This design was run with a modified .lib file in place of the original IHP SG13G2 PDK's. Gate delays, capacitances and power were changed (see the excerpt below), so these are not the results of the original IHP SG13G2. The PDK's .lef, .gds and wire RC files are unchanged.

**config.mk**
```make
export PLATFORM = ihp-sg13g2
export DESIGN_NAME = seg_scan_display
export DESIGN_NICKNAME = d
export VERILOG_FILES = /design/src/rtl/seg_scan_display.sv
export SDC_FILE = /design/constraint.sdc
export NUM_CORES = 1
export LEC_CHECK = 0
export ABC_CLOCK_PERIOD_IN_PS = 900
export BUFFER_PORTS_ARGS = -buffer_cell sg13g2_buf_2
export CAP_MARGIN = 25
export CORE_ASPECT_RATIO = 0.7
export CORE_MARGIN = 17
export CORE_UTILIZATION = 35
export DETAILED_ROUTE_END_ITERATION = 6
export LIB_FILES = /design/modified/sg13g2_stdcell_typ_1p20V_25C.lib
export PLACE_DENSITY = 0.65
export SYNTH_ARGS = -nofsm -noshare
export SYNTH_HDL_FRONTEND = slang
export SYNTH_SLANG_ARGS = --single-unit
```
**constraint.sdc**
```tcl
create_clock -name clk_i -period 0.9 [get_ports clk_i]
set_input_delay 0.135 -clock clk_i [delete_from_list [all_inputs] [get_ports clk_i]]
set_output_delay 0.135 -clock clk_i [all_outputs]
set_load 0.01 [all_outputs]
```
**src/rtl/seg_scan_display.sv**
```systemverilog
// Scans latched BCD digits onto a common-anode 7-segment display.
// SEG_LEADING_ZERO_BLANK_EN: blank leading zero digits.
module seg_scan_display #(
    parameter int NUM_DIGITS = 4,
    parameter int SCAN_DIV   = 100000
) (
    input  logic                    clk_i,
    input  logic                    rst_i,
    input  logic [4*NUM_DIGITS-1:0] bcd_i,
    input  logic [NUM_DIGITS-1:0]   dp_i,
    input  logic                    load_i,
    output logic [6:0]              seg_o,
    output logic                    dp_o,
    output logic [NUM_DIGITS-1:0]   an_o
);

    localparam int DW = $clog2(SCAN_DIV);
    localparam int IW = $clog2(NUM_DIGITS);
    localparam logic [DW-1:0] DIV_LAST = DW'(SCAN_DIV - 1);
    localparam logic [IW-1:0] IDX_LAST = IW'(NUM_DIGITS - 1);

    logic [DW-1:0]                div_cnt;
    logic [IW-1:0]                digit_idx;
    logic [NUM_DIGITS-1:0][3:0]   shadow_bcd;
    logic [NUM_DIGITS-1:0]        shadow_dp;
    logic                         tick;
    logic [3:0]                   cur_bcd;
    logic                         cur_dp;
    logic                         blank;
    logic [6:0]                   seg_next;
    logic [NUM_DIGITS-1:0]        an_next;

    assign tick    = (div_cnt == DIV_LAST);
    assign cur_bcd = shadow_bcd[digit_idx];
    assign cur_dp  = shadow_dp[digit_idx];
    assign an_next = ~(NUM_DIGITS'(1) << digit_idx);

    always_comb begin
        case (cur_bcd)
            4'd0:    seg_next = 7'h40;
            4'd1:    seg_next = 7'h79;
            4'd2:    seg_next = 7'h24;
            4'd3:    seg_next = 7'h30;
            4'd4:    seg_next = 7'h19;
            4'd5:    seg_next = 7'h12;
            4'd6:    seg_next = 7'h02;
            4'd7:    seg_next = 7'h78;
            4'd8:    seg_next = 7'h00;
            4'd9:    seg_next = 7'h10;
            default: seg_next = 7'h3F;
        endcase
    end

`ifdef SEG_LEADING_ZERO_BLANK_EN
    logic [NUM_DIGITS-1:0] lead_zero;
    logic                  run;

    // A digit stays blank only while it and every digit above it are
    // zero with no decimal point lit; digit 0 always shows.
    always_comb begin
        lead_zero = '0;
        run       = 1'b1;
        for (int k = NUM_DIGITS - 1; k > 0; k--) begin
            run          = run && (shadow_bcd[k] == 4'd0) && !shadow_dp[k];
            lead_zero[k] = run;
        end
    end

    assign blank = lead_zero[digit_idx];
`else
    assign blank = 1'b0;
`endif

    always_ff @(posedge clk_i) begin
        if (rst_i) begin
            div_cnt    <= '0;
            digit_idx  <= '0;
            shadow_bcd <= '0;
            shadow_dp  <= '0;
            an_o       <= '1;
            seg_o      <= 7'h7F;
            dp_o       <= 1'b1;
        end else begin
            div_cnt <= tick ? '0 : div_cnt + 1'b1;
            if (tick) begin
                digit_idx <= (digit_idx == IDX_LAST) ? '0 : digit_idx + 1'b1;
            end
            if (load_i) begin
                shadow_bcd <= bcd_i;
                shadow_dp  <= dp_i;
            end
            an_o  <= an_next;
            seg_o <= blank ? 7'h7F : seg_next;
            dp_o  <= blank | ~cur_dp;
        end
    end

endmodule

```
**ihp-sg13g2_excerpts/config.mk**
```make
# Excerpt of ihp-sg13g2/config.mk
# A value set with ?= is a default, which the design's own settings replace.
export DONT_USE_CELLS += \
sg13g2_lgcp_1 \
sg13g2_sighold \
sg13g2_slgcp_1 \
sg13g2_dfrbp_2
export IO_PLACER_V ?= Metal2
export IO_PLACER_H ?= Metal3
export MIN_ROUTING_LAYER    ?= Metal2
export MAX_ROUTING_LAYER    ?= Metal5
```
**ihp-sg13g2_excerpts/tech.lef**
```lef
# Excerpt of ihp-sg13g2/lef/sg13g2_tech.lef
LAYER Metal2
  TYPE ROUTING ;
  DIRECTION VERTICAL ;
  PITCH 0.48 ;
  WIDTH 0.20 ;
END Metal2
LAYER Metal3
  TYPE ROUTING ;
  DIRECTION HORIZONTAL ;
  PITCH 0.42 ;
  WIDTH 0.20 ;
END Metal3
LAYER Metal4
  TYPE ROUTING ;
  DIRECTION VERTICAL ;
  PITCH 0.48 ;
  WIDTH 0.20 ;
END Metal4
LAYER Metal5
  TYPE ROUTING ;
  DIRECTION HORIZONTAL ;
  PITCH 0.42 ;
  WIDTH 0.20 ;
END Metal5
# Excerpt of ihp-sg13g2/lef/sg13g2_stdcell.lef
SITE CoreSite
  CLASS CORE ;
  SIZE 0.48 BY 3.78 ;
END CoreSite
```
**ihp-sg13g2_excerpts/setRC.tcl**
```tcl
# Excerpt of ihp-sg13g2/setRC.tcl
# kohm/um and pF/um, for estimates until the routed wires are extracted.
set_layer_rc -layer Metal2 -resistance 2.53519E-03 -capacitance 1.69121E-04
set_layer_rc -layer Metal3 -resistance 1.54329E-03 -capacitance 1.82832E-04
set_layer_rc -layer Metal4 -resistance 6.31424E-04 -capacitance 1.66454E-04
set_layer_rc -layer Metal5 -resistance 6.84051E-04 -capacitance 8.57431E-05
set_wire_rc -signal -resistance 2.07259E-03 -capacitance 1.73072E-04
set_wire_rc -clock -resistance 2.48603E-03 -capacitance 1.44812E-04
```
**ihp-sg13g2_excerpts/modified/cells.lib**
```liberty
/* Modified .lib (not the original IHP SG13G2 values) */
/* An excerpt, not the whole library; the values are the modified ones that the flow read. It holds,
   for a selection of cell families, the type with the most total area after synthesis of run 1. It
   also covers part of the worst setup path after layout of run 1. Some of that path's arcs have
   their delay table, with only the index points near the path's slews and loads. Where several
   tables fit an arc's edges, the slowest sets its delay; tables that set no delay on this path are
   left out. The other tables are samples, cut to their first index points. Everything else is left
   out. */
/* /design/modified/sg13g2_stdcell_typ_1p20V_25C.lib (modified) */
library (sg13g2_stdcell_typ_1p20V_25C) {
  delay_model : table_lookup;
  capacitive_load_unit (1,pf);
  leakage_power_unit : "1pW";
  time_unit : "1ns";
  voltage_unit : "1V";
  nom_voltage : 1.2;
  power_lut_template (POWER_7x7ds1) {
    variable_1 : input_transition_time;
    variable_2 : total_output_net_capacitance;
  }
  lu_table_template (TIMING_DELAY_7x7ds1) {
    variable_1 : input_net_transition;
    variable_2 : total_output_net_capacitance;
  }
  power_lut_template (passive_POWER_7x1ds1) {
    variable_1 : input_transition_time;
  }
  cell (sg13g2_a21oi_1) {
    area : 9.072;
    cell_leakage_power : 225.52;
    pin (Y) {
      direction : "output";
      function : "!((A1*A2)+B1)";
      max_capacitance : 0.3;
      timing () {
        related_pin : "A1";
        timing_sense : negative_unate;
        timing_type : combinational;
        cell_rise (TIMING_DELAY_7x7ds1) {
          index_1 ("0.0186, 0.0966");
          index_2 ("0.001, 0.0234, 0.039");
          values ( \
            "0.0342444, 0.130453, 0.196177", \
            "0.0530329, 0.154148, 0.220182" \
          );
        }
      }
      internal_power () {
        related_pin : "B1";
        rise_power (POWER_7x7ds1) {
          index_1 ("0.0186, 0.0966, 0.174");
          index_2 ("0.001, 0.0234, 0.039");
          values ( \
            "0.00213864, 0.00256534, 0.00252598", \
            "0.00208195, 0.00232801, 0.00237381", \
            "0.00222881, 0.00225501, 0.00231175" \
          );
        }
      }
    }
    pin (A1) {
      direction : "input";
      capacitance : 0.00286322;
    }
    pin (A2) {
      direction : "input";
      capacitance : 0.00289702;
    }
    pin (B1) {
      direction : "input";
      capacitance : 0.00273438;
    }
  }
  cell (sg13g2_and4_1) {
    area : 14.5152;
    cell_leakage_power : 274.955;
    pin (X) {
      direction : "output";
      function : "(A*B*C*D)";
      max_capacitance : 0.3;
      timing () {
        related_pin : "A";
        timing_sense : positive_unate;
        timing_type : combinational;
        cell_rise (TIMING_DELAY_7x7ds1) {
          index_1 ("0.0186, 0.0966, 0.174");
          index_2 ("0.001, 0.0234");
          values ( \
            "0.0694076, 0.119956", \
            "0.0877546, 0.138722", \
            "0.102739, 0.154266" \
          );
        }
      }
    }
    pin (A) {
      direction : "input";
      capacitance : 0.00253565;
    }
    pin (B) {
      direction : "input";
      capacitance : 0.0026705;
    }
    pin (C) {
      direction : "input";
      capacitance : 0.00266557;
    }
    pin (D) {
      direction : "input";
      capacitance : 0.00267409;
    }
  }
  cell (sg13g2_buf_1) {
    area : 7.2576;
    pin (X) {
      direction : "output";
      function : "A";
      max_capacitance : 0.3;
      timing () {
        related_pin : "A";
        timing_sense : positive_unate;
        timing_type : combinational;
        cell_rise (TIMING_DELAY_7x7ds1) {
          index_1 ("0.0966, 0.174");
          index_2 ("0.001, 0.0234");
          values ( \
            "0.0821446, 0.147736", \
            "0.10275, 0.169071" \
          );
        }
      }
    }
    pin (A) {
      direction : "input";
      capacitance : 0.00201442;
    }
  }
  cell (sg13g2_buf_8) {
    area : 23.5872;
    cell_leakage_power : 1136.01;
    pin (X) {
      direction : "output";
      function : "A";
      max_capacitance : 2.4;
    }
    pin (A) {
      direction : "input";
      capacitance : 0.00762354;
    }
  }
  cell (sg13g2_dfrbpq_1) {
    area : 48.9888;
    cell_leakage_power : 699.407;
    pin (Q) {
      direction : "output";
      function : "IQ";
      max_capacitance : 0.3;
      timing () {
        related_pin : "CLK";
        timing_sense : non_unate;
        timing_type : rising_edge;
        cell_rise (TIMING_DELAY_7x7ds1) {
          index_1 ("0.0186, 0.0966");
          index_2 ("0.001, 0.0234");
          values ( \
            "0.101603, 0.144011", \
            "0.126024, 0.168806" \
          );
        }
      }
    }
    pin (CLK) {
      direction : "input";
      capacitance : 0.00315744;
      internal_power () {
        rise_power (passive_POWER_7x1ds1) {
          index_1 ("0.0186, 0.0966");
          values ( \
            "0.0159074, 0.0153511" \
          );
        }
      }
    }
    pin (D) {
      direction : "input";
      capacitance : 0.00161837;
    }
    pin (RESET_B) {
      direction : "input";
      capacitance : 0.00579879;
    }
    ff (IQ,IQN) {
      clear : "RESET_B'";
      clocked_on : "CLK";
      next_state : "D";
    }
  }
  cell (sg13g2_inv_1) {
    area : 5.4432;
    cell_leakage_power : 80.6441;
    pin (Y) {
      direction : "output";
      function : "!(A)";
      max_capacitance : 0.3;
      timing () {
        related_pin : "A";
        timing_sense : negative_unate;
        timing_type : combinational;
        cell_rise (TIMING_DELAY_7x7ds1) {
          index_1 ("0.0186, 0.0966");
          index_2 ("0.001, 0.0234");
          values ( \
            "0.0154235, 0.0636727", \
            "0.0298751, 0.0955342" \
          );
        }
      }
    }
    pin (A) {
      direction : "input";
      capacitance : 0.00329757;
    }
  }
  cell (sg13g2_mux4_1) {
    area : 38.1024;
    cell_leakage_power : 692.813;
    pin (X) {
      direction : "output";
      function : "(A0*(!S0*!S1))+(A1*(S0*!S1))+(A2*(!S0*S1))+(A3*(S0*S1))";
      max_capacitance : 0.3;
      timing () {
        related_pin : "A0";
        timing_sense : positive_unate;
        timing_type : combinational;
        cell_rise (TIMING_DELAY_7x7ds1) {
          index_1 ("0.0186, 0.0966");
          index_2 ("0.001, 0.0234, 0.039");
          values ( \
            "0.10312, 0.162881, 0.196606", \
            "0.127834, 0.187697, 0.221435" \
          );
        }
      }
    }
    pin (A0) {
      direction : "input";
      capacitance : 0.00255981;
    }
    pin (A1) {
      direction : "input";
      capacitance : 0.00253896;
    }
    pin (A2) {
      direction : "input";
      capacitance : 0.00255857;
    }
    pin (A3) {
      direction : "input";
      capacitance : 0.00261539;
    }
    pin (S0) {
      direction : "input";
      capacitance : 0.00758888;
    }
    pin (S1) {
      direction : "input";
      capacitance : 0.00461661;
    }
  }
  cell (sg13g2_nand2_1) {
    area : 7.2576;
    cell_leakage_power : 99.9321;
    pin (Y) {
      direction : "output";
      function : "!(A*B)";
      max_capacitance : 0.3;
      internal_power () {
        related_pin : "B";
        rise_power (POWER_7x7ds1) {
          index_1 ("0.0186, 0.0966");
          index_2 ("0.001, 0.0234");
          values ( \
            "0.00170715, 0.00183627", \
            "0.00157364, 0.00171714" \
          );
        }
      }
    }
    pin (A) {
      direction : "input";
      capacitance : 0.00259734;
    }
    pin (B) {
      direction : "input";
      capacitance : 0.00268031;
    }
  }
  cell (sg13g2_nand3_1) {
    area : 9.072;
    pin (Y) {
      direction : "output";
      function : "!(A*B*C)";
      max_capacitance : 0.3;
      timing () {
        related_pin : "B";
        timing_sense : negative_unate;
        timing_type : combinational;
        cell_fall (TIMING_DELAY_7x7ds1) {
          index_1 ("0.0186, 0.0966");
          index_2 ("0.001, 0.0234");
          values ( \
            "0.0367872, 0.130164", \
            "0.0547176, 0.153915" \
          );
        }
      }
    }
    pin (A) {
      direction : "input";
      capacitance : 0.00259179;
    }
    pin (B) {
      direction : "input";
      capacitance : 0.00270854;
    }
    pin (C) {
      direction : "input";
      capacitance : 0.00268125;
    }
  }
  cell (sg13g2_nand4_1) {
    area : 10.8864;
    pin (Y) {
      direction : "output";
      function : "!(A*B*C*D)";
      max_capacitance : 0.3;
      timing () {
        related_pin : "B";
        timing_sense : negative_unate;
        timing_type : combinational;
        cell_fall (TIMING_DELAY_7x7ds1) {
          index_1 ("0.0186, 0.0966");
          index_2 ("0.001, 0.0234");
          values ( \
            "0.049144, 0.171947", \
            "0.0670021, 0.194045" \
          );
        }
      }
    }
    pin (A) {
      direction : "input";
      capacitance : 0.00258393;
    }
    pin (B) {
      direction : "input";
      capacitance : 0.00270931;
    }
    pin (C) {
      direction : "input";
      capacitance : 0.00272616;
    }
    pin (D) {
      direction : "input";
      capacitance : 0.00269941;
    }
  }
  cell (sg13g2_nor2_1) {
    area : 7.2576;
    cell_leakage_power : 157.555;
    pin (Y) {
      direction : "output";
      function : "!(A+B)";
      max_capacitance : 0.3;
      timing () {
        related_pin : "B";
        timing_sense : negative_unate;
        timing_type : combinational;
        cell_rise (TIMING_DELAY_7x7ds1) {
          index_1 ("0.0186, 0.0966, 0.174");
          index_2 ("0.001, 0.0234");
          values ( \
            "0.0237473, 0.112482", \
            "0.0390733, 0.136136", \
            "0.0473517, 0.158421" \
          );
        }
      }
    }
    pin (A) {
      direction : "input";
      capacitance : 0.00252376;
    }
    pin (B) {
      direction : "input";
      capacitance : 0.00242282;
    }
  }
  cell (sg13g2_nor3_2) {
    area : 16.3296;
    pin (Y) {
      direction : "output";
      function : "!(A+B+C)";
      max_capacitance : 0.6;
      timing () {
        related_pin : "C";
        timing_sense : negative_unate;
        timing_type : combinational;
        cell_rise (TIMING_DELAY_7x7ds1) {
          index_1 ("0.0966, 0.174, 0.3294");
          index_2 ("0.001, 0.0468");
          values ( \
            "0.0465834, 0.189502", \
            "0.05614, 0.21001", \
            "0.06927, 0.249781" \
          );
        }
      }
    }
    pin (A) {
      direction : "input";
      capacitance : 0.00478054;
    }
    pin (B) {
      direction : "input";
      capacitance : 0.00477399;
    }
    pin (C) {
      direction : "input";
      capacitance : 0.00462464;
    }
  }
  cell (sg13g2_o21ai_1) {
    area : 9.072;
    cell_leakage_power : 220.354;
    pin (Y) {
      direction : "output";
      function : "!((A1+A2)*B1)";
      max_capacitance : 0.3;
      timing () {
        related_pin : "A1";
        timing_sense : negative_unate;
        timing_type : combinational;
        cell_rise (TIMING_DELAY_7x7ds1) {
          index_1 ("0.0186, 0.0966");
          index_2 ("0.001, 0.0234");
          values ( \
            "0.0681783, 0.2281", \
            "0.0972553, 0.261153" \
          );
        }
      }
    }
    pin (A1) {
      direction : "input";
      capacitance : 0.00266352;
    }
    pin (A2) {
      direction : "input";
      capacitance : 0.00263907;
    }
    pin (B1) {
      direction : "input";
      capacitance : 0.00253561;
    }
  }
  cell (sg13g2_or4_1) {
    area : 14.5152;
    cell_leakage_power : 234.566;
    pin (X) {
      direction : "output";
      function : "(A+B+C+D)";
      max_capacitance : 0.3;
      timing () {
        related_pin : "A";
        timing_sense : positive_unate;
        timing_type : combinational;
        cell_rise (TIMING_DELAY_7x7ds1) {
          index_1 ("0.0186, 0.0966");
          index_2 ("0.001, 0.0234, 0.039");
          values ( \
            "0.0520135, 0.105637, 0.13966", \
            "0.0851851, 0.138691, 0.172725" \
          );
        }
      }
    }
    pin (A) {
      direction : "input";
      capacitance : 0.00219967;
    }
    pin (B) {
      direction : "input";
      capacitance : 0.00212258;
    }
    pin (C) {
      direction : "input";
      capacitance : 0.00209473;
    }
    pin (D) {
      direction : "input";
      capacitance : 0.00202495;
    }
  }
  cell (sg13g2_tiehi) {
    area : 7.2576;
    cell_leakage_power : 113.81;
    pin (L_HI) {
      direction : "output";
      function : "1";
    }
  }
  cell (sg13g2_xnor2_1) {
    area : 14.5152;
    pin (Y) {
      direction : "output";
      function : "!(A^B)";
      max_capacitance : 0.3;
      timing () {
        related_pin : "B";
        timing_sense : positive_unate;
        timing_type : combinational;
        when : "A";
        cell_fall (TIMING_DELAY_7x7ds1) {
          index_1 ("0.0186, 0.0966, 0.174");
          index_2 ("0.001, 0.0234");
          values ( \
            "0.0474803, 0.107705", \
            "0.0686123, 0.13043", \
            "0.0823337, 0.144915" \
          );
        }
      }
    }
    pin (A) {
      direction : "input";
      capacitance : 0.00427256;
    }
    pin (B) {
      direction : "input";
      capacitance : 0.00386712;
    }
  }
  cell (sg13g2_xor2_1) {
    area : 14.5152;
    cell_leakage_power : 247.655;
    pin (X) {
      direction : "output";
      function : "(A^B)";
      max_capacitance : 0.3;
    }
    pin (A) {
      direction : "input";
      capacitance : 0.00436641;
    }
    pin (B) {
      direction : "input";
      capacitance : 0.00390306;
    }
  }
}
```
(results with the modified .lib)
# ---- The excerpt's cells in the synthesized netlist of run 1
# cell count total_area_um2
set synth_cells_by_type {}
lappend synth_cells_by_type {dfrbpq_1 51 2498.4}
lappend synth_cells_by_type {a21oi_1 24 217.7}
lappend synth_cells_by_type {nand2_1 30 217.7}
lappend synth_cells_by_type {mux4_1 5 190.5}
lappend synth_cells_by_type {nor2_1 21 152.4}
lappend synth_cells_by_type {xor2_1 10 145.2}
lappend synth_cells_by_type {nand3_1 12 108.9}
lappend synth_cells_by_type {xnor2_1 7 101.6}
lappend synth_cells_by_type {buf_8 3 70.8}
lappend synth_cells_by_type {o21ai_1 6 54.4}
lappend synth_cells_by_type {buf_1 7 50.8}
lappend synth_cells_by_type {and4_1 3 43.5}
lappend synth_cells_by_type {inv_1 7 38.1}
lappend synth_cells_by_type {nand4_1 3 32.7}
lappend synth_cells_by_type {nor3_2 1 16.3}
lappend synth_cells_by_type {or4_1 1 14.5}
lappend synth_cells_by_type {tiehi 1 7.3}
lappend synth_cells_by_type {{types not in the excerpt (11)} 38 372.0}
lappend synth_cells_by_type {{all cells} 230 4332.8}

# ---- Cell delays on the worst setup path of the routed design of run 1
# With extracted wires. A load is pins plus wire; the timer also models wire resistance, so a delay can differ from the table's value at that load.
dict set report layout_launch {
  path_type {reg2reg}
  launch_clock_arrival_ns 0.2259
}
# cell pins edge_in_out wire_delay_in_ns input_slew_ns load_cap_pF cell_delay_ns out_arrival_ns
set layout_path_arcs {}
lappend layout_path_arcs {dfrbpq_1 {CLK -> Q} {rise -> rise} 0.0000 0.0487 0.0198 0.1467 0.3727}
lappend layout_path_arcs {nand4_1 {B -> Y} {rise -> fall} 0.0001 0.0571 0.0163 0.1430 0.5157}
lappend layout_path_arcs {nor3_2 {C -> Y} {fall -> rise} 0.0003 0.1427 0.0288 0.1427 0.6587}
lappend layout_path_arcs {buf_1 {A -> X} {rise -> rise} 0.0006 0.1461 0.0121 0.1279 0.7872}
lappend layout_path_arcs {nand3_1 {B -> Y} {rise -> fall} 0.0002 0.0596 0.0068 0.0711 0.8585}
lappend layout_path_arcs {xnor2_1 {B -> Y} {fall -> fall} 0.0001 0.0556 0.0030 0.0629 0.9214}
lappend layout_path_arcs {nor2_1 {B -> Y} {fall -> rise} 0.0000 0.0261 0.0022 0.0301 0.9515}
dict set report layout_path_end {
  t_arrival_ns 0.9515
  required_time_ns 1.0514
  setup_slack_ns 0.0999
}

(results with the modified .lib)
==> results.md, run 1 <==
* Fin util at a little over two fifths
* Crit start category: flip-flop
* Register area at about 2500 µm²
* Total negative slack at 0 ns
* F_max at between 1000 and 1500 MHz
* Final hold vios at 0
* Metal2 Wirelength at around 3400 µm
* Global route total overflow at 0
* Avg WL per Cell at 19.9 µm
* FP Rows at 24
* Synth top area cells: dfrbpq_1 (58%), nand2_1 (5.0%), a21oi_1 (5.0%)
* RSZ-0062 raised after global routing: false
* Initial antenna violation count at 0
* WS Path Type: flip-flop to flip-flop
* Fin nets at 355
* # setup viols final at 0
* Commonest cells post-synth: dfrbpq_1 (51), nand2_1 (30), a21oi_1 (24)
* Core Area at around 12,000 µm²
* Max-slew headroom at 93.9%
* IO Port Bufs at 34
* Final Critical Period at about 0.8 ns
* CP arrival at about 0.95 ns
* Max-fanout violation count at 0
* Sink Count at 51
* Max-Cap Viols at 0
* Largest net degree at the start of global routing at 9
* Clock transition at path regs at about 0.05 ns
* DPL Wire Length at 5190 µm
* Drc violations at 0
* Setup WS post-layout at 0.0999 ns
* Largest area contributor in the netlist: dfrbpq_1
* Placer Congestion at slightly above 0.5
* Status: finished clean
* Post-Place Cells at 320
* Vias in the first global route at 1,838
* First-pass detailed-route iteration total at 4
* Worst path max stage delay at ~0.15 ns
* TritonCTS clock tree: done
* Num CTS Buffers at 9
* Worst path cell trace: nand4_1, nor3_2, buf_1, nand3_1, xnor2_1, nor2_1
* Power Dens Cells at roughly 1100 nW/µm²
* Die area at around 21,000 µm²
* Register area share after synthesis at 57.7%
* CTS root buffer: buf_4
* TAP cells at 0
* Worst-Margin Slew at 0.153 ns
* Pre-CTS setup slack at around 0.078 ns
* DIE WIDTH at around 170 µm
* Worst-Skew Late Latency at 0.23 ns
* Main flop type after synthesis: dfrbpq_1
* CP max-delay cell: dfrbpq_1
* Max VDD drop at ~28,000 µV
* Vias/cell at 5.05
* Critical Path RT at 1.05 ns
* Total track usage at 4.58%
* Share of layout cells above drive strength 1 at between 10% and 20%
* Via count at 1,693
* Synth Cell Area at roughly 4300 µm²
* Clk buf depth at 2
* Hold Path Class: input port to flip-flop
* Pleak at ~0.85 µW
* Starting DRT DRC Count at between 70 and 80
* Synth top area share at 57.7%
* Family with the most delay on the worst path: simple AND/OR/NAND/NOR gates
* Top-count cell post-synth: dfrbpq_1
* H-tree lvl count at 3
* Mapped Cells at 230
* Clock skew after layout at about 0.0056 ns
* CP Max Fanout at 6
* Mapped Avg Cell Area at approximately 19 µm²
* Die height at 127 µm
* Metal4 WL at roughly 62 µm
* Starting density of the core at 36.1%
* Fin crit share at roughly 89%
* Hold_buf cts at 0
* Fillers at ~740
* Netlist cell types at 28
* Syn-to-layout area delta at 19.4%
* Yosys reg bits at 51
* Yosys warning count at 1
* Setup crit end kind: flip-flop
* Bufs and invs on worst path at 1
* # diodes at 0
* Antenna viol nets, final at 0
* Detailed Route WL at ~6700 µm
* Post-Layout Cell Count at around 340
* Final-report max-slew violation count at 0
* Placed instance area at ~5000 µm²
* IO Pins at 35
* First-pass GRT wire length at ~11,000 µm
* Multi-input gate area at roughly 1600 µm²
* Post-route cell area at about 5200 µm²
* Metal3 Routed Length at between 3000 and 4000 µm
-- worst register-to-register path, delay by kind of cell, from the launching register on --
family / cells / stage delay [ns]
AND/OR/NAND/NOR: 4 / 0.38
flip-flops: 1 / 0.15
buffers and inverters: 1 / 0.13
XOR/XNOR: 1 / 0.06
-- placed cells by master, fill, tap and decap left out, drive strengths merged, types with 3 or more instances in the layout --
cell,count
a21o,4
a21oi,24
and4,3
buf,62
dfrbpq,51
inv,12
mux4,5
nand2,30
nand2b,22
nand3,12
nand4,3
nor2,22
o21ai,6
tiehi,51
xnor2,7
xor2,10
-- repair_timing --
action / 4_1_cts / 5_1_grt
resized for setup: 0 / 1
setup buffers: 0 / 1
setup endpoints to repair: 0 / 3
-- final timing paths --
| kind | startpoint | endpoint | slack [ns] | depth (start not counted) |
|---|---|---|---|---|
| setup / recovery | div_cnt[0] | div_cnt[16] | 0.1 | 6 |
| hold / removal | bcd_i[11] | shadow_bcd[11] | 0.04 | 3 |
| setup reg to reg | div_cnt[0] | div_cnt[16] | 0.1 | 6 |
| hold reg to reg | div_cnt[0] | div_cnt[0] | 0.19 | 1 |
-- power breakdown --
group	internal (µW)	total, µW	switching [µW]
logic	146	273	128
clock network	609	1120	514
registers	4480	4500	24.8
total	5230	5900	666
-- flip-flops by register name (all words and copies together) (netlist names) --
| signal | count |
|---|---|
| shadow_bcd | 16 |
| shadow_dp | 4 |
| dp_o | 1 |
| digit_idx | 2 |
| div_cnt | 17 |
| seg_o | 7 |
| an_o | 4 |
-- metrics by stage --
stage	total power, µW	hold slack, ns
floorplan	4720	0.169
global placement	4830	0.177
detailed placement	4840	0.184
CTS	5940	0.0211
global route	6050	0.00788
finish	5900	0.0362
-- area by class of cell --
class	count	share of cell area, %
clock inverters	5	0.526
tie cells	51	7.15
flip-flops and latches	51	48.3
repair buffers	53	8.98
inverters	7	0.736
clock buffers	9	2.52
multi-input cells	159	31.8
-- routing by layer --
metal   vias to the layer above  global-route usage (%)  part of all wire, %
Metal5                        -                       0                    0
Metal3                       15                    7.97                   48
Metal4                        0                       0                 0.93
Metal2                      706                    10.7                   52
Metal1                      972                       -                    -
-- logic make-up (layout without fill, tap and decap cells) --
kind of cell / Yosys count / count (layout) / synth area share [%]
xor+xnor: 17 / 17 / 5.70
mux: 5 / 5 / 4.40
flops: 51 / 51 / 57.7
simple gates: 103 / 103 / 20.4
compound gates: 34 / 34 / 7.45
buf+inv: 19 / 74 / 4.23
other cells: 1 / 51 / 0.168
No activity file was read; power rests on OpenSTA's default activity.
==> run 2: changes to the inputs <==
--- a/config.mk
+++ b/config.mk
@@ -12,8 +12,10 @@
 export CORE_MARGIN = 17
 export CORE_UTILIZATION = 35
 export DETAILED_ROUTE_END_ITERATION = 6
+export HOLD_SLACK_MARGIN = 0.08
 export LIB_FILES = /design/modified/sg13g2_stdcell_typ_1p20V_25C.lib
 export PLACE_DENSITY = 0.65
+export RECOVER_POWER = 50
 export SYNTH_ARGS = -nofsm -noshare
 export SYNTH_HDL_FRONTEND = slang
 export SYNTH_SLANG_ARGS = --single-unit
(results with the modified .lib)
==> run 2 against run 1 <==
Effect of this change: total power is 1.2% higher; combinational power is 26% higher; sequential cell count unchanged; core utilization increased by 2.7 points; sequential power about the same.
==> results.md, run 2 (synthesized netlist as in run 1, its figures left out) <==
* Status: finished clean
* IO Pins at 35 (unchanged)
* Switching power at 668 µW (+0.28%)
* # setup viols final at 0 (unchanged)
* DPL Wire Length at 5190 µm (unchanged)
* Detailed Route WL at 6770 µm (+1.8%)
* Family with the most delay on the worst path: buffers and inverters
* Starting DRT DRC Count at 107 (+39%)
* Post-Place Cells at 320 (unchanged)
* Bufs and invs on worst path at 4 (+3)
* Vias in the first global route at 1,896 (+3.2%)
* Die height at 127 µm (unchanged)
* Comb power frac at 5.8% (+1.2 points)
* CP Max Fanout at 8 (+2)
* Crit path to: shadow_dp[3]
* Biggest register: div_cnt
* Via count at 1,754 (+3.6%)
* Placer Congestion at 0.510 (unchanged)
* Worst reg2reg path depth at 6 (unchanged)
* TritonCTS clock tree: done
* Clk buf depth at 2 (unchanged)
* Syn-to-layout area delta at 26.8%
* Sw Ratio at 11.2% (-0.098 points)
* Crit start category: input port
* CTS root buffer: buf_4
* CP startpoint: rst_i
* Placed instance area at 5010 µm² (unchanged)
* Max-fanout violation count at 0 (unchanged)
* Internal at 5300 µW (+1.3%)
* Num CTS Buffers at 9 (unchanged)
* RSZ-0062 raised after global routing: false
* First-pass detailed-route iteration total at 4 (unchanged)
* Hold Path Class: input port to flip-flop
* Commonest non-fill, non-tap cells in the layout: tiehi (51), dfrbpq_1 (50), nand2_1 (30), buf_1 (30), a21oi_1 (24)
* Clock skew after layout at 0.00541 ns (-0.000222 ns)
* Drc violations at 0 (unchanged)
* Critical Path RT at 1.05 ns (about the same)
* CP max-delay cell: dlygate4sd3_1
* Clock power frac at 18.8% (-0.2 points)
* Most used cell, CP: buf_1
* RR Startpoint: div_cnt[0]
* # diodes at 0 (unchanged)
* Hold depth at 3 (unchanged)
* Core Area at 12,000 µm² (unchanged)
* Worst-Margin Slew at 0.154 ns (+0.00110 ns)
* Post-route cell area at 5490 µm² (+6.2%)
* Power share of the sequential group at 75.4% (-0.9 points)
* Max-slew headroom at 93.8% (about the same)
* Clock transition at path regs at 0.05 ns (about the same)
* Post-Layout Cell Count at 356 (+6.3%)
* Fin util at 45.7% (+2.7 points)
* Starting density of the core at 36.1% (unchanged)
* Power Dens Cells at 1090 nW/µm² (-4.7%)
* Fin nets at 376 (+5.9%)
* F_max at 1200 MHz (-4.3%)
* Worst reg-to-reg setup slack at 0.10 ns (about the same)
* Max VDD drop at 27,500 µV (-0.73%)
* Pleak at 0.821 µW (-2.9%)
* R2r endpoint: div_cnt[16]
* Final-report max-slew violation count at 0 (unchanged)
* Sink Count at 51 (unchanged)
* Worst-Skew Late Latency at 0.23 ns (about the same)
* Max-Cap Viols at 0 (unchanged)
* Max reg flops at 17 (unchanged)
* Worst path max stage delay at 0.34 ns (+0.19 ns)
* Die area at 21,200 µm² (unchanged)
* Final hold vios at 0 (unchanged)
* TAP cells at 0 (unchanged)
* Worst path cell trace: dlygate4sd3_1, buf_2, buf_1, buf_1, a21oi_1
* Initial antenna violation count at 0 (unchanged)
* Final Critical Period at 0.836 ns (+0.0358 ns)
* Levels on crit path at 5 (-1)
* Fin crit share at 92.9% (+4.0 points)
* Total negative slack at 0 ns (unchanged)
* DIE WIDTH at 167 µm (unchanged)
* WS Path Type: input port to flip-flop
* Setup crit end kind: flip-flop
* Commonest non-fill, non-tap cell in the layout: tiehi
* FP Rows at 24 (unchanged)
* Vias/cell at 4.93 (-2.5%)
* Global route total overflow at 0 (unchanged)
* IO Port Bufs at 34 (unchanged)
* Antenna viol nets, final at 0 (unchanged)
* H-tree lvl count at 3 (unchanged)
* CP arrival at 0.99 ns (+0.04 ns)
* First-pass GRT wire length at 11,200 µm (+4.0%)
* Share of layout cells above drive strength 1 at 10.1% (-4.5 points)
* Total track usage at 4.73% (+0.15 points)
* Top Registers: div_cnt: 17 flops, shadow_bcd: 16 flops, seg_o: 7 flops
* Avg WL per Cell at 19.0 µm (-4.2%)
* Largest net degree at the start of global routing at 9 (unchanged)
==> run 2: cell count changes in the layout (fill, tap and decap cells not counted) <==
| cell | before | now |
|---|---|---|
| dlygate4sd3_1 | 0 | 21 |
| buf_1 | 17 | 30 |
| buf_2 | 35 | 22 |
==> run 2: power by group through the flow <==
stage / logic [µW] / registers (µW) / clock network (µW)
floorplan: 159 / 4560 / 0
global placement: 269 / 4560 / 0
detailed placement: 274 / 4560 / 0
CTS: 353 / 4500 / 1160
global route: 384 / 4500 / 1240
finish: 345 / 4500 / 1120
==> run 2: final cells by class <==
type,instances,area (µm²)
clock buffers,9,131
clock inverters,5,27.2
flip-flops and latches,51,2500
repair buffers,74,784
tie cells,51,370
multi-input cells,159,1640
inverters,7,38.1
fillers,712,6520
==> run 2: worst min-delay path by stage <==
stage                               to  slack (ns)        from
final                     shadow_dp[3]        0.11      load_i
after global routing      shadow_dp[3]         0.1      load_i
after CTS                     seg_o[2]        0.08       rst_i
after detailed placement    div_cnt[0]        0.18  div_cnt[0]
after global placement      div_cnt[0]        0.18  div_cnt[0]
after floorplan             div_cnt[0]        0.17  div_cnt[0]
==> run 2: what timing repair did <==
action,4_1_cts,5_1_grt
hold buffers,20,1
setup endpoints to repair,0,3
setup buffers,0,1
endpoints found under the hold margin,20,1
gates resized for setup,0,1
==> run 2: stage by stage <==
step / total power (µW) / hold slack [ns] / setup WS [ns]
detailed placement: 4840 / 0.184 / 0.0779
global route: 6120 / 0.0978 / 0.00149
finish: 5970 / 0.107 / 0.0641
global placement: 4830 / 0.177 / 0.0909
CTS: 6020 / 0.0810 / 0.0650
floorplan: 4720 / 0.169 / 0.195
==> run 2: worst reg2reg max path: stages, from the launching register on <==
cell and delay, ns:
dfrbpq_1 0.15, nand4_1 0.14, nor3_2 0.14, buf_1 0.13
nand3_1 0.07, xnor2_1 0.06, nor2_1 0.03
==> run 2: layer usage <==
metal   GRT usage, %  vias to the layer above  part of all wire, %  wire (µm)
Metal3          8.02                       15                   47       3160
Metal2          11.3                      723                   52       3550
Metal5             0                        -                    0          0
Metal1             -                     1016                    -          -
Metal4             0                        0                 0.92         62
==> run 3: changes to the inputs <==
--- a/config.mk
+++ b/config.mk
@@ -15,7 +15,6 @@
 export HOLD_SLACK_MARGIN = 0.08
 export LIB_FILES = /design/modified/sg13g2_stdcell_typ_1p20V_25C.lib
 export PLACE_DENSITY = 0.65
-export RECOVER_POWER = 50
 export SYNTH_ARGS = -nofsm -noshare
 export SYNTH_HDL_FRONTEND = slang
 export SYNTH_SLANG_ARGS = --single-unit
(results with the modified .lib)
==> run 3 against run 2 <==
Effect of this change: clock-buffer cell count did not move; sequential share of layout area fell by 0.19 points; critical endpoint is now div_cnt[16]; first-iteration DRC count fell by 20%; register-to-register slack barely moved; non-clock buffer count did not move; cell count did not move; clock power barely moved; largest power group unchanged.
==> results.md, run 3 (synthesized netlist as in run 1, its figures left out) <==
* Fin util at 45.9% (+0.20 points)
* Hold Slack at 0.105 ns (-0.00235 ns)
* Max-fanout violation count at 0 (unchanged)
* Total Power at 5980 µW (+0.20%)
* DPL Wire Length at 5190 µm (unchanged)
* Clock transition at path regs at 0.05 ns (about the same)
* Placer Congestion at 0.510 (unchanged)
* Status: finished clean
* Total negative slack at 0 ns (unchanged)
* Clk buf depth at 2 (unchanged)
* First-pass GRT wire length at 11,200 µm (unchanged)
* Post-Place Cells at 320 (unchanged)
* Top layer in use: Metal4
* Max-Cap Viols at 0 (unchanged)
* Largest net degree at the start of global routing at 9 (unchanged)
* Register area at 2500 µm² (unchanged)
* Die height at 127 µm (unchanged)
* CP Max Fanout at 6 (-2)
* Core Area at 12,000 µm² (unchanged)
* Metal2 Wirelength at 3600 µm (+1.2%)
* Syn-to-layout area delta at 27.3%
* Max VDD drop at 27,500 µV (about the same)
* Final-report max-slew violation count at 0 (unchanged)
* First-pass detailed-route iteration total at 4 (unchanged)
* Num CTS Buffers at 9 (unchanged)
* H-tree lvl count at 3 (unchanged)
* Power Dens Cells at 1080 nW/µm² (-0.23%)
* Antenna viol nets, final at 0 (unchanged)
* # diodes at 0 (unchanged)
* Commonest non-fill, non-tap cell in the layout: tiehi
* Max-slew headroom at 93.9% (about the same)
* Total track usage at 4.73% (unchanged)
* Fin nets at 376 (unchanged)
* Avg WL per Cell at 19.2 µm (+0.69%)
* FP Rows at 24 (unchanged)
* Worst-Margin Slew at 0.154 ns (-0.000272 ns)
* Die area at 21,200 µm² (unchanged)
* F_max at 1250 MHz (+4.6%)
* Starting density of the core at 36.1% (unchanged)
* IO Port Bufs at 34 (unchanged)
* Drc violations at 0 (unchanged)
* Final hold vios at 0 (unchanged)
* Commonest non-fill, non-tap cells in the layout: tiehi (51), dfrbpq_1 (50), buf_2 (35), nand2_1 (30), a21oi_1 (24)
* # setup viols final at 0 (unchanged)
* Final Critical Period at 0.799 ns (-0.0370 ns)
* Biggest register: div_cnt
* Fin crit share at 88.8% (-4.1 points)
* Setup crit end kind: flip-flop
* Critical Path RT at 1.05 ns (about the same)
* Crit start category: flip-flop
* Initial antenna violation count at 0 (unchanged)
* Share of layout cells above drive strength 1 at 13.8% (+3.7 points)
* Hold Path Class: input port to flip-flop
* Max reg flops at 17 (unchanged)
* Sink Count at 51 (unchanged)
* Global route total overflow at 0 (unchanged)
* TritonCTS clock tree: done
* Vias/cell at 4.92 (-0.23%)
* Pleak at 0.819 µW (-0.21%)
* DIE WIDTH at 167 µm (unchanged)
* CTS root buffer: buf_4
* TAP cells at 0 (unchanged)
* Worst-Skew Late Latency at 0.23 ns (about the same)
* Via count at 1,750 (-0.23%)
* CP arrival at 0.95 ns (-0.04 ns)
* Clock skew after layout at 0.00563 ns (+0.000222 ns)
* RSZ-0062 raised after global routing: false
* Metal3 Routed Length at 3160 µm (about the same)
* IO Pins at 35 (unchanged)
* Fillers at 712 (unchanged)
* Detailed Route WL at 6820 µm (+0.69%)
* Vias in the first global route at 1,896 (unchanged)
* Metal4 WL at 63 µm (+1.6%)
* Top Registers: div_cnt: 17 flops, shadow_bcd: 16 flops, seg_o: 7 flops
* Starting DRT DRC Count at 86 (-20%)
* Post-Layout Cell Count at 356 (unchanged)
* WS Path Type: flip-flop to flip-flop
* Multi-input gate area at 1640 µm² (unchanged)
run 3: cell count changes in the layout (fill, tap and decap cells not counted):
cell / delta
buf_1: -13
buf_2: +13
run 3: critical path, cell delays in order, from the launching register on:
cell	delay (ns)
dfrbpq_1	0.15
nand4_1	0.14
nor3_2	0.14
buf_1	0.13
nand3_1	0.07
xnor2_1	0.06
nor2_1	0.03
run 3: routing by layer:
layer	vias up	global-route usage, %
Metal1	1014	-
Metal2	721	11.3
Metal3	15	8.02
Metal4	0	0
Metal5	-	0
run 3: power breakdown:
part           internal, µW  switching (µW)  total, µW
logic                   222             134        356
registers              4480            24.2       4500
clock network           609             512       1120
total                  5310             670       5980
run 3: repair_timing:
action                                  in CTS  in global routing
endpoints found under the setup margin       0                  3
endpoints found under the hold margin       20                  1
hold buffers                                20                  1
setup buffers                                0                  1
gates resized for setup                      0                  1
run 3: final timing paths:
check,start,endpoint,slack [ns],depth (start not counted)
worst max-delay path,div_cnt[0],div_cnt[16],0.10,6
worst min-delay path,load_i,shadow_dp[3],0.10,3
worst max register to register,div_cnt[0],div_cnt[16],0.10,6
worst min register to register,div_cnt[0],div_cnt[0],0.19,1
run 3: final cells by class:
| cell class | count | area share [%] |
|---|---|---|
| Clock buffer | 9 | 2.37 |
| Clock inverter | 5 | 0.493 |
| Inverter | 7 | 0.691 |
| Sequential cell | 51 | 45.3 |
| Timing Repair Buffer | 74 | 14.6 |
| Tie cell | 51 | 6.71 |
| Multi-Input combinational cell | 159 | 29.8 |
run 3: metrics by stage:
stage | setup WS (ns) | instance area [µm²]
final | 0.101 | 5520
after floorplan | 0.195 | 4700
after global placement | 0.0909 | 5010
after global routing | 0.00304 | 5520
after detailed placement | 0.0779 | 5010
after CTS | 0.0650 | 5490
